===== config.mk =====
export PLATFORM = asap7
export DESIGN_NAME = an_encoder_inj
export DESIGN_NICKNAME = d
export VERILOG_FILES = /design/src/rtl/an_encoder_inj.sv
export SDC_FILE = /design/constraint.sdc
export NUM_CORES = 1
export LEC_CHECK = 0
export ABC_CLOCK_PERIOD_IN_PS = 770
export BUFFER_PORTS_ARGS = -buffer_cell BUFx4_ASAP7_75t_R
export CAP_MARGIN = 25
export CORE_ASPECT_RATIO = 0.6
export CORE_MARGIN = 1
export CORE_UTILIZATION = 60
export CORNER = TC
export DETAILED_ROUTE_END_ITERATION = 8
export PLACE_DENSITY_LB_ADDON = 0.15
export RECOVER_POWER = 25
export SLEW_MARGIN = 0
export SYNTH_ARGS = -nofsm -noshare
export SYNTH_HDL_FRONTEND = slang
export SYNTH_SLANG_ARGS = --single-unit

===== constraint.sdc =====
# times in ps, capacitances in fF
create_clock -name clk -period 770 [get_ports clk]
set_input_delay 154 -clock clk [delete_from_list [all_inputs] [get_ports clk]]
set_output_delay 154 -clock clk [all_outputs]
set_load 2 [all_outputs]

===== src/rtl/an_encoder_inj.sv =====
// AN-code encoder with optional single arithmetic error injection.
// Takes a data word N and forms A*N with a shift-and-add multiplier, one
// partial product per bit of A. It can then add or subtract 2^k, so the
// downstream decoder receives exactly the corrupted word it must correct.
module an_encoder_inj #(
    parameter int N_W  = 23,
    parameter int A    = 29,
    parameter int A_W  = 5,
    parameter int AN_W = 28,
    parameter int IB_W = 5
) (
    input  logic            clk,
    input  logic            rst_n,
    input  logic            in_valid,
    output logic            in_ready,
    input  logic [N_W-1:0]  in_n,
    input  logic            inj_en,
    input  logic            inj_sub,
    input  logic [IB_W-1:0] inj_bit,
    output logic            out_valid,
    input  logic            out_ready,
    output logic [AN_W-1:0] out_an,
    output logic            out_inj
);

    typedef enum logic [1:0] {
        IDLE = 2'd0,
        MUL  = 2'd1,
        INJ  = 2'd2,
        DONE = 2'd3
    } state_t;

    localparam int                CNT_W    = (A_W > 1) ? $clog2(A_W) : 1;
    localparam logic [A_W-1:0]    A_VEC    = A_W'(A);
    localparam logic [CNT_W-1:0]  CNT_LAST = CNT_W'(A_W - 1);

    state_t            state_q,     state_d;
    logic [N_W-1:0]    n_q,         n_d;
    logic              inj_en_q,    inj_en_d;
    logic              inj_sub_q,   inj_sub_d;
    logic [IB_W-1:0]   inj_bit_q,   inj_bit_d;
    logic [AN_W-1:0]   acc_q,       acc_d;
    logic [CNT_W-1:0]  cnt_q,       cnt_d;
    logic [AN_W-1:0]   out_an_q,    out_an_d;
    logic              out_inj_q,   out_inj_d;
    logic              out_valid_q, out_valid_d;

    // Partial product for the current multiplier bit and the injected error term.
    logic [AN_W-1:0]   partial;
    logic [AN_W-1:0]   err_term;
    logic              inj_hit;

    assign partial  = AN_W'(n_q) << cnt_q;
    assign err_term = AN_W'(1) << inj_bit_q;
    // An out-of-range bit index yields an uncorrupted word.
    assign inj_hit  = inj_en_q && ({{(32-IB_W){1'b0}}, inj_bit_q} < 32'(AN_W));

    assign in_ready  = (state_q == IDLE);
    assign out_valid = out_valid_q;
    assign out_an    = out_an_q;
    assign out_inj   = out_inj_q;

    // State and datapath registers; an asynchronous reset discards any word in flight.
    // NOTE: sequential state uses non-blocking (<=) so every register samples pre-edge values.
    always_ff @(posedge clk or negedge rst_n) begin
        if (!rst_n) begin
            state_q     <= IDLE;
            n_q         <= '0;
            inj_en_q    <= 1'b0;
            inj_sub_q   <= 1'b0;
            inj_bit_q   <= '0;
            acc_q       <= '0;
            cnt_q       <= '0;
            out_an_q    <= '0;
            out_inj_q   <= 1'b0;
            out_valid_q <= 1'b0;
        end else begin
            state_q     <= state_d;
            n_q         <= n_d;
            inj_en_q    <= inj_en_d;
            inj_sub_q   <= inj_sub_d;
            inj_bit_q   <= inj_bit_d;
            acc_q       <= acc_d;
            cnt_q       <= cnt_d;
            out_an_q    <= out_an_d;
            out_inj_q   <= out_inj_d;
            out_valid_q <= out_valid_d;
        end
    end

    // Next-state logic: capture, iterate over A's bits, apply the error, hand off.
    // NOTE: every _d gets a hold default first so no path leaves a latch behind.
    always_comb begin
        state_d     = state_q;
        n_d         = n_q;
        inj_en_d    = inj_en_q;
        inj_sub_d   = inj_sub_q;
        inj_bit_d   = inj_bit_q;
        acc_d       = acc_q;
        cnt_d       = cnt_q;
        out_an_d    = out_an_q;
        out_inj_d   = out_inj_q;
        out_valid_d = out_valid_q;

        unique case (state_q)
            IDLE: begin
                if (in_valid) begin
                    n_d       = in_n;
                    inj_en_d  = inj_en;
                    inj_sub_d = inj_sub;
                    inj_bit_d = inj_bit;
                    acc_d     = '0;
                    cnt_d     = '0;
                    state_d   = MUL;
                end
            end
            MUL: begin
                if (A_VEC[cnt_q]) begin
                    acc_d = acc_q + partial;
                end
                cnt_d = cnt_q + 1'b1;
                if (cnt_q == CNT_LAST) begin
                    state_d = INJ;
                end
            end
            INJ: begin
                if (inj_hit) begin
                    out_an_d  = inj_sub_q ? (acc_q - err_term) : (acc_q + err_term);
                    out_inj_d = 1'b1;
                end else begin
                    out_an_d  = acc_q;
                    out_inj_d = 1'b0;
                end
                out_valid_d = 1'b1;
                state_d     = DONE;
            end
            DONE: begin
                if (out_ready) begin
                    out_valid_d = 1'b0;
                    state_d     = IDLE;
                end
            end
            default: state_d = IDLE;
        endcase
    end

endmodule

==> out/metrics.yaml, run 1 <==
die:
  io_pins: 65
  placementRows: 43
  die-area_um2: 302.8
  die_h_um: 13.88
  placeableCoreArea_um2: 229.5
  dieWidth_um: 21.81
  start_util_pct: 61.55
sta:
  slew_headroom_pct: 23.02
  hold_viol_final: 0
  slew_viol_final: 0
  period_needed_ps: 672.8
  setup_violations: 0
  holdWs_ps: 57.68
  fin_crit_sh_pct: 87.38
  rsz0062_at_grt: "no"
  tightest_slew_ps: 246.3
  setup_tns_ps: 0
  fmax_ghz: 1.486
  finClkSkew_ps: 5.312
drt:
  first_pass_iters: 4
  vias: 10940
  drt-wirelength-per-cell_um: 2.207
  routed_wl_mm: 2.971
  vias_per_cell: 8.128
  ant_nets: 0
  drc: 0
  drt-initial-drc-count: 364
worst_setup_path:
  end_kind: "register"
  crit_required_ps: 822
  crit_path_max_fanout: 67
  reg2reg_depth: 16
  worstPathArrival_ps: 725
  critPathLaunchType: "register"
  critPathKind: "reg -> reg"
yosys:
  synth_top_cell_area_share_pct: 24.96
  ys_top_cells_by_area: "DFFASRHQNx1, AO21x1, XNOR2x2"
  syn_inst: 1156
  async_flop_share_pct: 100.0
  synth_flop_cell: "DFFASRHQNx1"
  avgSynthCellArea_um2: 0.1222
  seq_area_frac_synth_pct: 24.96
  ys_ff_latch: 93
  synth_top_cell_by_area: "DFFASRHQNx1"
  synth_area_um2: 141.2
  yosys_warnings: 1
  synth_cell_types: 45
final_layout:
  n_antenna_cell: 0
  layout_common_cells: "AO21x1, INVx1, DFFASRHQNx1, TIEHIx1, AND2x2"
  drive_above_1_share_pct: 36.75
  stdcell_area_um2: 150.6
  final_nets: 1293
  area_growth_pct: 6.638
  final_common_cell: "AO21x1"
clock_tree:
  cts-root-buf: "BUFx4"
  cts_resized: 0
  cts_buffer_depth: 2
  path_clk_slew_ps: 29
  cts_buffers: 9
  clock_sinks: 93
  tritoncts: "built"
  postCtsHoldBufs: 0
  postCtsSetupBuffers: 0
  clk_latency_ps: 69
  htreeDepth: 3
global_route:
  track_usage_pct: 11.64
  busiest_layer: "M2"
  m2_usage_pct: 31.59
  grt_start_max_net_pins: 68
  grt_pass1_vias: 9306
  grtUsagem4_pct: 2.433
  use_m3_pct: 20.81
  grt_first_pass_wirelength_mm: 4.641
  overflow: 0
placed_design:
  place_area_um2: 148.9
  place_hpwl_mm: 2.260
  io_buffers: 64
  gp_congestion: 0.5794
worst_hold_path:
  hold_path.class: "reg -> reg"
  whs_path_depth: 1
flow_run:
  maxCapViolations: 0
outcome:
  status: "completed"
## metrics by stage
stage,utilization [%],worst slack [ps],cells
global placement,64.90,131.1,1331
global route,65.63,85.52,1346
detailed placement,64.90,122.3,1331
CTS,65.65,116.0,1346
finish,65.63,97.20,1346
floorplan,-,176.9,1248
## cell families (layout without fill, tap and decap cells)
family                   Yosys count  in the layout  synth area share [%]
AO/OA/AOI/OAI                    367            367                 28.33
XOR/XNOR                          92             92                 10.47
adder cells (fa/ha/maj)           36             36                 3.500
buffers and inverters            181            193                 7.712
flip-flops                        93             93                 24.96
other                              1             93               0.03097
AND/OR/NAND/NOR                  386            386                 24.99
## routing by layer
| layer | share of wire (%) | wire, um |
|---|---|---|
| M5 | 2.2 | 66 |
| M4 | 13 | 374 |
| M2 | 41 | 1206 |
| M3 | 45 | 1323 |
| M6 | 0 | 0 |
| M7 | 0 | 0 |
## cells in the mapped netlist (all sizes together), types with 35 or more instances
master,count
XNOR2,72
OA211,56
DFFASRHQN,93
AO21,145
NOR2,64
OR3,64
OAI21,35
OA21,62
BUF,78
AND3,45
NAND2,57
INV,103
AND2,88
## sequential cells by signal, indices dropped and copies added, names as in the netlist
name       count
out_an        28
cnt_q          3
out_inj        1
out_valid      1
inj_bit_q      5
inj_sub_q      1
n_q           23
state_q        2
inj_en_q       1
acc_q         28
## layout make-up
class	count	area, um2
clock buffers	15	1.720
fillers	1231	78.86
inverters	103	4.564
multi-input cells	881	95.03
flip-flops and latches	93	35.25
well taps	86	2.508
tie cells	93	4.068
repair buffers	75	7.450
## final timing paths
kind | from | end | slack (ps)
setup reg to reg | cnt_q[1]$_DFFE_PN0P_ | acc_q[27]$_DFFE_PN0P_ | 97
hold / removal | out_an[1]$_DFFE_PN0P_ | out_an[1]$_DFFE_PN0P_ | 58
setup / recovery | cnt_q[1]$_DFFE_PN0P_ | acc_q[27]$_DFFE_PN0P_ | 97
hold reg to reg | out_an[1]$_DFFE_PN0P_ | out_an[1]$_DFFE_PN0P_ | 58
max in group asynchronous | rst_n | n_q[21]$_DFFE_PN0P_ | 479
min in group asynchronous | rst_n | out_an[11]$_DFFE_PN0P_ | 108
## critical path, cell delays in order, from the launching register on
cell and delay, ps:
DFFASRHQNx1 94, BUFx3 94, AND2x2 42, AO211x2 28
AND2x2 24, NOR2x1 14, FAx1 38, OA31x2 43
AO211x2 28, AO221x1 34, NAND3x1 15, AO32x2 45
AO211x2 32, AND4x1 18, OR5x1 43, OAI21x1 14
AO21x2 25
Power of run 1 is not shown: default switching activity piles up to over one toggle a cycle in this logic, so the estimate is an artifact.
==> inputs of run 2 (changes only) <==
--- a/config.mk
+++ b/config.mk
@@ -5,6 +5,7 @@
 export SDC_FILE = /design/constraint.sdc
 export NUM_CORES = 1
 export LEC_CHECK = 0
+export ABC_AREA = 1
 export ABC_CLOCK_PERIOD_IN_PS = 770
 export BUFFER_PORTS_ARGS = -buffer_cell BUFx4_ASAP7_75t_R
 export CAP_MARGIN = 25
@@ -15,6 +16,7 @@
 export DETAILED_ROUTE_END_ITERATION = 8
 export PLACE_DENSITY_LB_ADDON = 0.15
 export RECOVER_POWER = 25
+export SKIP_CTS_REPAIR_TIMING = 1
 export SLEW_MARGIN = 0
 export SYNTH_ARGS = -nofsm -noshare
 export SYNTH_HDL_FRONTEND = slang
==> constraint.sdc (replaced) <==
# times in ps, capacitances in fF
create_clock -name clk -period 770 [get_ports clk]
set_input_delay 38.5 -clock clk [delete_from_list [all_inputs] [get_ports clk]]
set_output_delay 38.5 -clock clk [all_outputs]
set_load 2 [all_outputs]
==> run 2 against run 1 <==
Critical path type unchanged. Setup slack better by 6.9 ps. Synthesized area is 23% higher. Critical path depth is 2 higher. Register-to-register slack better by 7 ps. Fmax is 1.0% higher. Largest cell class unchanged. Via count is 24% higher. First-iteration DRC count is 18% lower. Sequential cell count stayed put. Sequential share of layout area is 4.2 points lower. Global-route usage is 2.0 points higher.
==> out/metrics.yaml, run 2 <==
outcome:
  status: "completed"  # unchanged
clock_tree:
  tritoncts: "built"  # unchanged
  cts_buffer_depth: 2  # unchanged
  clock_sinks: 93  # unchanged
  htreeDepth: 3  # unchanged
  cts-root-buf: "BUFx8"  # was BUFx4
  clk_latency_ps: 61  # was 69 ps
  cts_buffers: 9  # unchanged
  path_clk_slew_ps: 21  # was 29 ps
worst_hold_path:
  whs_path_depth: 2  # was 1
  min_from: "inj_bit[4]"  # was out_an[1]$_DFFE_PN0P_
  hold_path.class: "in -> reg"  # was reg -> reg
yosys:
  synth_common_cells: "INVx1, OAI21x1, NAND2x1"  # was AO21x1, INVx1, DFFASRHQNx1
  ys_top_cells_by_area: "DFFASRHQNx1, OAI21x1, AOI21x1"  # was DFFASRHQNx1, AO21x1, XNOR2x2
  synth_area_um2: 173.6  # was 141.2 um2
  avgSynthCellArea_um2: 0.1135  # was 0.1222 um2
  ys_ff_latch: 93  # unchanged
  synth_top_cell_area_share_pct: 20.31  # was 24.96%
  synth_most_common_cell: "INVx1"  # was AO21x1
  yosys_warnings: 1  # unchanged
  seq_area_frac_synth_pct: 20.31  # was 24.96%
  synth_cell_types: 41  # was 45
  synth_flop_cell: "DFFASRHQNx1"  # unchanged
  async_flop_share_pct: 100.0  # unchanged
  synth_top_cell_by_area: "DFFASRHQNx1"  # unchanged
  syn_inst: 1529  # was 1156
final_layout:
  area_growth_pct: 5.510  # was 6.638%
  layout_common_cells: "INVx1, OAI21x1, NAND2x1"  # was AO21x1, INVx1, DFFASRHQNx1, TIEHIx1, AND2x2
  n_antenna_cell: 0  # unchanged
  final_common_cell: "INVx1"  # was AO21x1
  final_cells: 1734  # was 1346
  drive_above_1_share_pct: 15.87  # was 36.75%
  final_nets: 1671  # was 1293
worst_setup_path:
  critPathKind: "reg -> reg"  # unchanged
  reg2reg_slack_ps: 104  # was 97 ps
  reg2reg_depth: 18  # was 16
  startpoint: "cnt_q[1]$_DFFE_PN0P_"  # unchanged
  crit_required_ps: 812  # was 822 ps
  crit_path_max_fanout: 54  # was 67
  critPathLaunchType: "register"  # unchanged
  worstReg2RegStart: "cnt_q[1]$_DFFE_PN0P_"  # unchanged
  end_kind: "register"  # unchanged
  worstPathArrival_ps: 708  # was 725 ps
global_route:
  grt_first_pass_wirelength_mm: 6.308  # was 4.641 mm
  track_usage_pct: 13.60  # was 11.64%
  grt_start_max_net_pins: 62  # was 68
  use_m3_pct: 23.86  # was 20.81%
  busiest_layer: "M2"  # unchanged
  grt_pass1_vias: 11930  # was 9306
  grtUsagem4_pct: 5.159  # was 2.433%
  m2_usage_pct: 35.81  # was 31.59%
  overflow: 0  # unchanged
sta:
  tightest_slew_ps: 267.4  # was 246.3 ps
  slew_headroom_pct: 16.44  # was 23.02%
  fin_crit_sh_pct: 86.48  # was 87.38%
  setup_violations: 0  # unchanged
  period_needed_ps: 665.9  # was 672.8 ps
  rsz0062_at_grt: "no"  # unchanged
  finClkSkew_ps: 4.318  # was 5.312 ps
  slew_viol_final: 0  # unchanged
  fmax_ghz: 1.502  # was 1.486 GHz
  setup_tns_ps: 0  # unchanged
  hold_viol_final: 0  # unchanged
placed_design:
  dp_cells: 1715  # was 1331
  place_hpwl_mm: 3.206  # was 2.260 mm
  io_buffers: 64  # unchanged
  gp_congestion: 0.6203  # was 0.5794
die:
  placementRows: 48  # was 43
  io_pins: 65  # unchanged
  dieWidth_um: 23.96  # was 21.81 um
  placeableCoreArea_um2: 284.1  # was 229.5 um2
  start_util_pct: 61.09  # was 61.55%
  die_h_um: 15.17  # was 13.88 um
  die-area_um2: 363.5  # was 302.8 um2
drt:
  vias: 13600  # was 10.94k
  routed_wl_mm: 3.991  # was 2.971 mm
  drt-initial-drc-count: 299  # was 364
  dr_wl_m4_um: 596  # was 374 um
  drc: 0  # unchanged
  first_pass_iters: 4  # unchanged
  drt-wirelength-per-cell_um: 2.302  # was 2.207 um
  ant_nets: 0  # unchanged
  route.m3.wl_mm: 1.734  # was 1.323 mm
  m2_length_mm: 1.608  # was 1.206 mm
  vias_per_cell: 7.842  # was 8.128
flow_run:
  maxCapViolations: 0  # unchanged
-- run 2: cell count changes in the layout (fill, tap and decap cells not counted), moves of 31 or more --
| cell | before | now |
|---|---|---|
| OAI21x1 | 35 | 203 |
| AOI21x1 | 17 | 176 |
| NAND2x1 | 56 | 181 |
| NOR2x1 | 64 | 172 |
| INVx1 | 102 | 205 |
| XNOR2x2 | 70 | 2 |
| OA211x2 | 56 | 0 |
| OR3x1 | 64 | 12 |
| AND2x2 | 88 | 49 |
| OA21x2 | 62 | 30 |
| MAJx2 | 33 | 2 |
-- run 2: layout make-up --
| class | instances | area (um2) |
|---|---|---|
| Clock inverter | 6 | 0.7873 |
| Fill cell | 1659 | 101.0 |
| Sequential cell | 93 | 35.25 |
| Tap cell | 96 | 2.799 |
| Multi-Input combinational cell | 1140 | 120.8 |
| Clock buffer | 9 | 1.575 |
| Inverter | 217 | 9.769 |
| Timing Repair Buffer | 80 | 8.063 |
| Tie cell | 93 | 4.068 |
-- run 2: logic make-up (layout without fill, tap and decap cells) --
kind of cell             after synthesis  count (layout)  share of synthesized area, %
flip-flops                            93              93                         20.31
XOR/XNOR                              30              30                         2.789
AND/OR/NAND/NOR                      523             523                         29.25
AO/OA/AOI/OAI                        582             582                         37.07
adder cells (fa/ha/maj)                5               5                        0.5040
buffers and inverters                295             312                         10.05
other                                  1              93                       0.02520
-- run 2: worst paths after layout --
| check | to |
|---|---|
| hold reg to reg | out_an[23]$_DFFE_PN0P_ |
| max in group asynchronous | out_an[20]$_DFFE_PN0P_ |
| min in group asynchronous | n_q[2]$_DFFE_PN0P_ |
| hold / removal | inj_bit_q[4]$_DFFE_PN0P_ |
| setup reg to reg | acc_q[25]$_DFFE_PN0P_ |
| setup / recovery | acc_q[25]$_DFFE_PN0P_ |
-- run 2: per-stage QoR --
stage / setup slack [ps] / util [%] / hold WS, ps / instance area (um2)
2_1_floorplan: 229.4 / - / 17.34 / 177.6
3_3_place_gp: 162.8 / 63.54 / 56.37 / 180.5
3_5_place_dp: 147.9 / 63.54 / 56.69 / 180.5
4_1_cts: 150.2 / 64.37 / -8.016 / 182.9
5_1_grt: 103.9 / 64.46 / 0.2023 / 183.1
6_report: 104.1 / 64.46 / 3.367 / 183.1
-- run 2: critical path: stages, from the launching register on --
cell and delay [ps]:
DFFASRHQNx1 73, BUFx6f 39, AND2x2 62, AND3x1 22, AND2x2 25, FAx1 39, INVx1 26, FAx1 52
INVx1 22, NAND3x1 27, AOI21x1 21, AOI21x1 27, NOR2x1 27, OAI21x1 24, NAND2x2 18, AOI21x1 23
OAI21x1 17, AND2x2 24, OAI21x1 12
-- run 2: per-layer routing --
metal  vias up  share of wire, %
M1        5125                 -
M2        7427                40
M3         979                43
M4          65                15
M5           2               1.3
M6           0             0.025
M7           -                 0
Power of run 2 is left out for the same reason.
==> inputs of run 3 (changes only) <==
--- a/config.mk
+++ b/config.mk
@@ -7,7 +7,7 @@
 export LEC_CHECK = 0
 export ABC_AREA = 1
 export ABC_CLOCK_PERIOD_IN_PS = 770
-export BUFFER_PORTS_ARGS = -buffer_cell BUFx4_ASAP7_75t_R
+export BUFFER_PORTS_ARGS = -buffer_cell BUFx2_ASAP7_75t_R
 export CAP_MARGIN = 25
 export CORE_ASPECT_RATIO = 0.6
 export CORE_MARGIN = 1
==> run 3 against run 2 <==
Clock skew is 0.48 ps higher. Setup slack better by 12 ps. Clock-buffer cell count is 2 higher. Non-clock buffer count is 31 higher. Sequential cell count stayed put. Fmax is 1.9% higher. Hold slack better by 3.7 ps. First-iteration DRC count is 2.0% lower.
==> out/metrics.yaml, run 3 (synthesis results as in run 2) <==
final_layout:
  final_cells: 1766  # was 1734
  drive_above_1_share_pct: 17.49  # was 15.87%
  area_growth_pct: 5.981  # was 5.510%
  n_antenna_cell: 0  # unchanged
  stdcell_area_um2: 184.0  # was 183.1 um2
  final_common_cell: "INVx1"  # unchanged
  final_nets: 1702  # was 1671
  layout_common_cells: "INVx1, OAI21x1, NAND2x1"  # unchanged
drt:
  m2_length_mm: 1.634  # was 1.608 mm
  vias_per_cell: 7.785  # was 7.842
  first_pass_iters: 4  # unchanged
  drc: 0  # unchanged
  ant_nets: 0  # unchanged
  drt-wirelength-per-cell_um: 2.255  # was 2.302 um
  routed_wl_mm: 3.983  # was 3.991 mm
  drt-initial-drc-count: 293  # was 299
  vias: 13750  # was 13.60k
  route.m3.wl_mm: 1.744  # was 1.734 mm
  dr_wl_m4_um: 538  # was 596 um
placed_design:
  dp_cells: 1718  # was 1715
  place_hpwl_mm: 3.201  # was 3.206 mm
  gp_congestion: 0.6368  # was 0.6203
  io_buffers: 64  # unchanged
  place_area_um2: 179.0  # was 180.5 um2
global_route:
  grt_first_pass_wirelength_mm: 6.206  # was 6.308 mm
  grt_pass1_vias: 11960  # was 11.93k
  track_usage_pct: 13.34  # was 13.60%
  overflow: 0  # unchanged
  grt_start_max_net_pins: 56  # was 62
clock_tree:
  cts-root-buf: "BUFx8"  # unchanged
  cts_buffers: 9  # unchanged
  htreeDepth: 3  # unchanged
  clk_latency_ps: 61  # about the same
  path_clk_slew_ps: 19  # was 21 ps
  tritoncts: "built"  # unchanged
  clock_sinks: 93  # unchanged
  cts_buffer_depth: 2  # unchanged
worst_setup_path:
  crit_path_max_fanout: 55  # was 54
  cp_cell_sequence: "BUFx10 -> NAND2x1 -> AOI21x1 -> OA21x2 -> FAx1 -> INVx1 -> NAND3x1 -> AOI21x1 -> AOI21x1 -> NOR2x1 -> OAI21x1 -> NAND2x2 -> AOI21x1 -> OAI21x1 -> AND2x2 -> OAI21x1"  # was BUFx6f -> AND2x2 -> AND3x1 -> AND2x2 -> FAx1 -> INVx1 -> FAx1 -> INVx1 -> NAND3x1 -> AOI21x1 -> AOI21x1 -> NOR2x1 -> OAI21x1 -> NAND2x2 -> AOI21x1 -> OAI21x1 -> AND2x2 -> OAI21x1
  r2r-end: "acc_q[25]$_DFFE_PN0P_"  # unchanged
  end_kind: "register"  # unchanged
  critical_path.top_delay_family: "compound AO/OA/AOI/OAI gates"  # was simple AND/OR/NAND/NOR gates
  reg2reg_slack_ps: 116  # was 104 ps
  crit_required_ps: 811  # was 812 ps
  path_buf_inv: 2  # was 3
  worstReg2RegStart: "cnt_q[0]$_DFFE_PN0P_"  # was cnt_q[1]$_DFFE_PN0P_
  cp_slowest_cell: "DFFASRHQNx1"  # unchanged
  critPathKind: "reg -> reg"  # unchanged
  cp.depth: 16  # was 18
  cp_common_cell: "AOI21x1"
  max_stage_delay_ps: 117  # was 73 ps
  reg2reg_depth: 16  # was 18
  worstPathArrival_ps: 694  # was 708 ps
  critPathLaunchType: "register"  # unchanged
sta:
  setup_violations: 0  # unchanged
  period_needed_ps: 653.6  # was 665.9 ps
  slew_viol_final: 0  # unchanged
  fin_crit_sh_pct: 84.88  # was 86.48%
  setup_tns_ps: 0  # unchanged
  fmax_ghz: 1.530  # was 1.502 GHz
  rsz0062_at_grt: "no"  # unchanged
  tightest_slew_ps: 261.2  # was 267.4 ps
  finClkSkew_ps: 4.799  # was 4.318 ps
  hold_viol_final: 0  # unchanged
  slew_headroom_pct: 18.38  # was 16.44%
die:
  placementRows: 48  # unchanged
  io_pins: 65  # unchanged
  start_util_pct: 61.09  # unchanged
  placeableCoreArea_um2: 284.1  # unchanged
  die-area_um2: 363.5  # unchanged
  die_h_um: 15.17  # unchanged
  dieWidth_um: 23.96  # unchanged
worst_hold_path:
  min_from: "out_ready"  # was inj_bit[4]
  whs_path_depth: 3  # was 2
  hold_path.class: "in -> reg"  # unchanged
  worstHoldEndpoint: "state_q[1]$_DFFE_PN0P_"  # was inj_bit_q[4]$_DFFE_PN0P_
outcome:
  status: "completed"  # unchanged
flow_run:
  maxCapViolations: 0  # unchanged
## run 3: changes by cell type in the layout (fill, tap and decap cells not counted)
cell / delta
BUFx3: +3
BUFx4: -63
INVx4: -1
BUFx8: +1
BUFx10: +2
BUFx2: +91
BUFx6f: -1
## run 3: how the worst max path moves through the flow
stage | from | to | slack [ps]
floorplan | cnt_q[0]$_DFFE_PN0P_ | acc_q[25]$_DFFE_PN0P_ | 229
global placement | cnt_q[0]$_DFFE_PN0P_ | acc_q[25]$_DFFE_PN0P_ | 173
detailed placement | cnt_q[0]$_DFFE_PN0P_ | acc_q[25]$_DFFE_PN0P_ | 162
CTS | cnt_q[0]$_DFFE_PN0P_ | acc_q[25]$_DFFE_PN0P_ | 164
global route | cnt_q[0]$_DFFE_PN0P_ | acc_q[25]$_DFFE_PN0P_ | 106
finish | cnt_q[0]$_DFFE_PN0P_ | acc_q[25]$_DFFE_PN0P_ | 116
## run 3: final cells by class
type                       count  area [um2]
sequential                    93       35.25
tap                           96       2.799
clock buffer                  11       1.954
inverter                     217       9.769
multi-input combinational   1140       120.8
timing repair buffer         111       8.588
fill                        1674       100.2
clock inverter                 5      0.6998
tie                           93       4.068
## run 3: worst register-to-register path: cells and delay by family, from the launching register on
kind	cells	stage delay, ps
buf+inv	2	86
simple gates	5	211
flops	1	117
compound gates	8	177
fa+ha+maj	1	45
## run 3: stage by stage
step | hold slack (ps) | worst slack, ps | utilization (%)
global placement | 56.39 | 172.8 | 63.00
global route | 4.804 | 105.5 | 64.74
finish | 7.078 | 116.4 | 64.74
floorplan | 17.34 | 229.4 | -
CTS | -12.05 | 163.9 | 63.93
detailed placement | 56.10 | 162.1 | 63.00
## run 3: routing by layer
layer	share of wire (%)	global-route usage (%)
M4	14	3.801
M5	1.6	1.845
M7	0	0
M3	44	23.99
M6	0	0
M2	41	35.50
Power of run 3 is left out for the same reason.
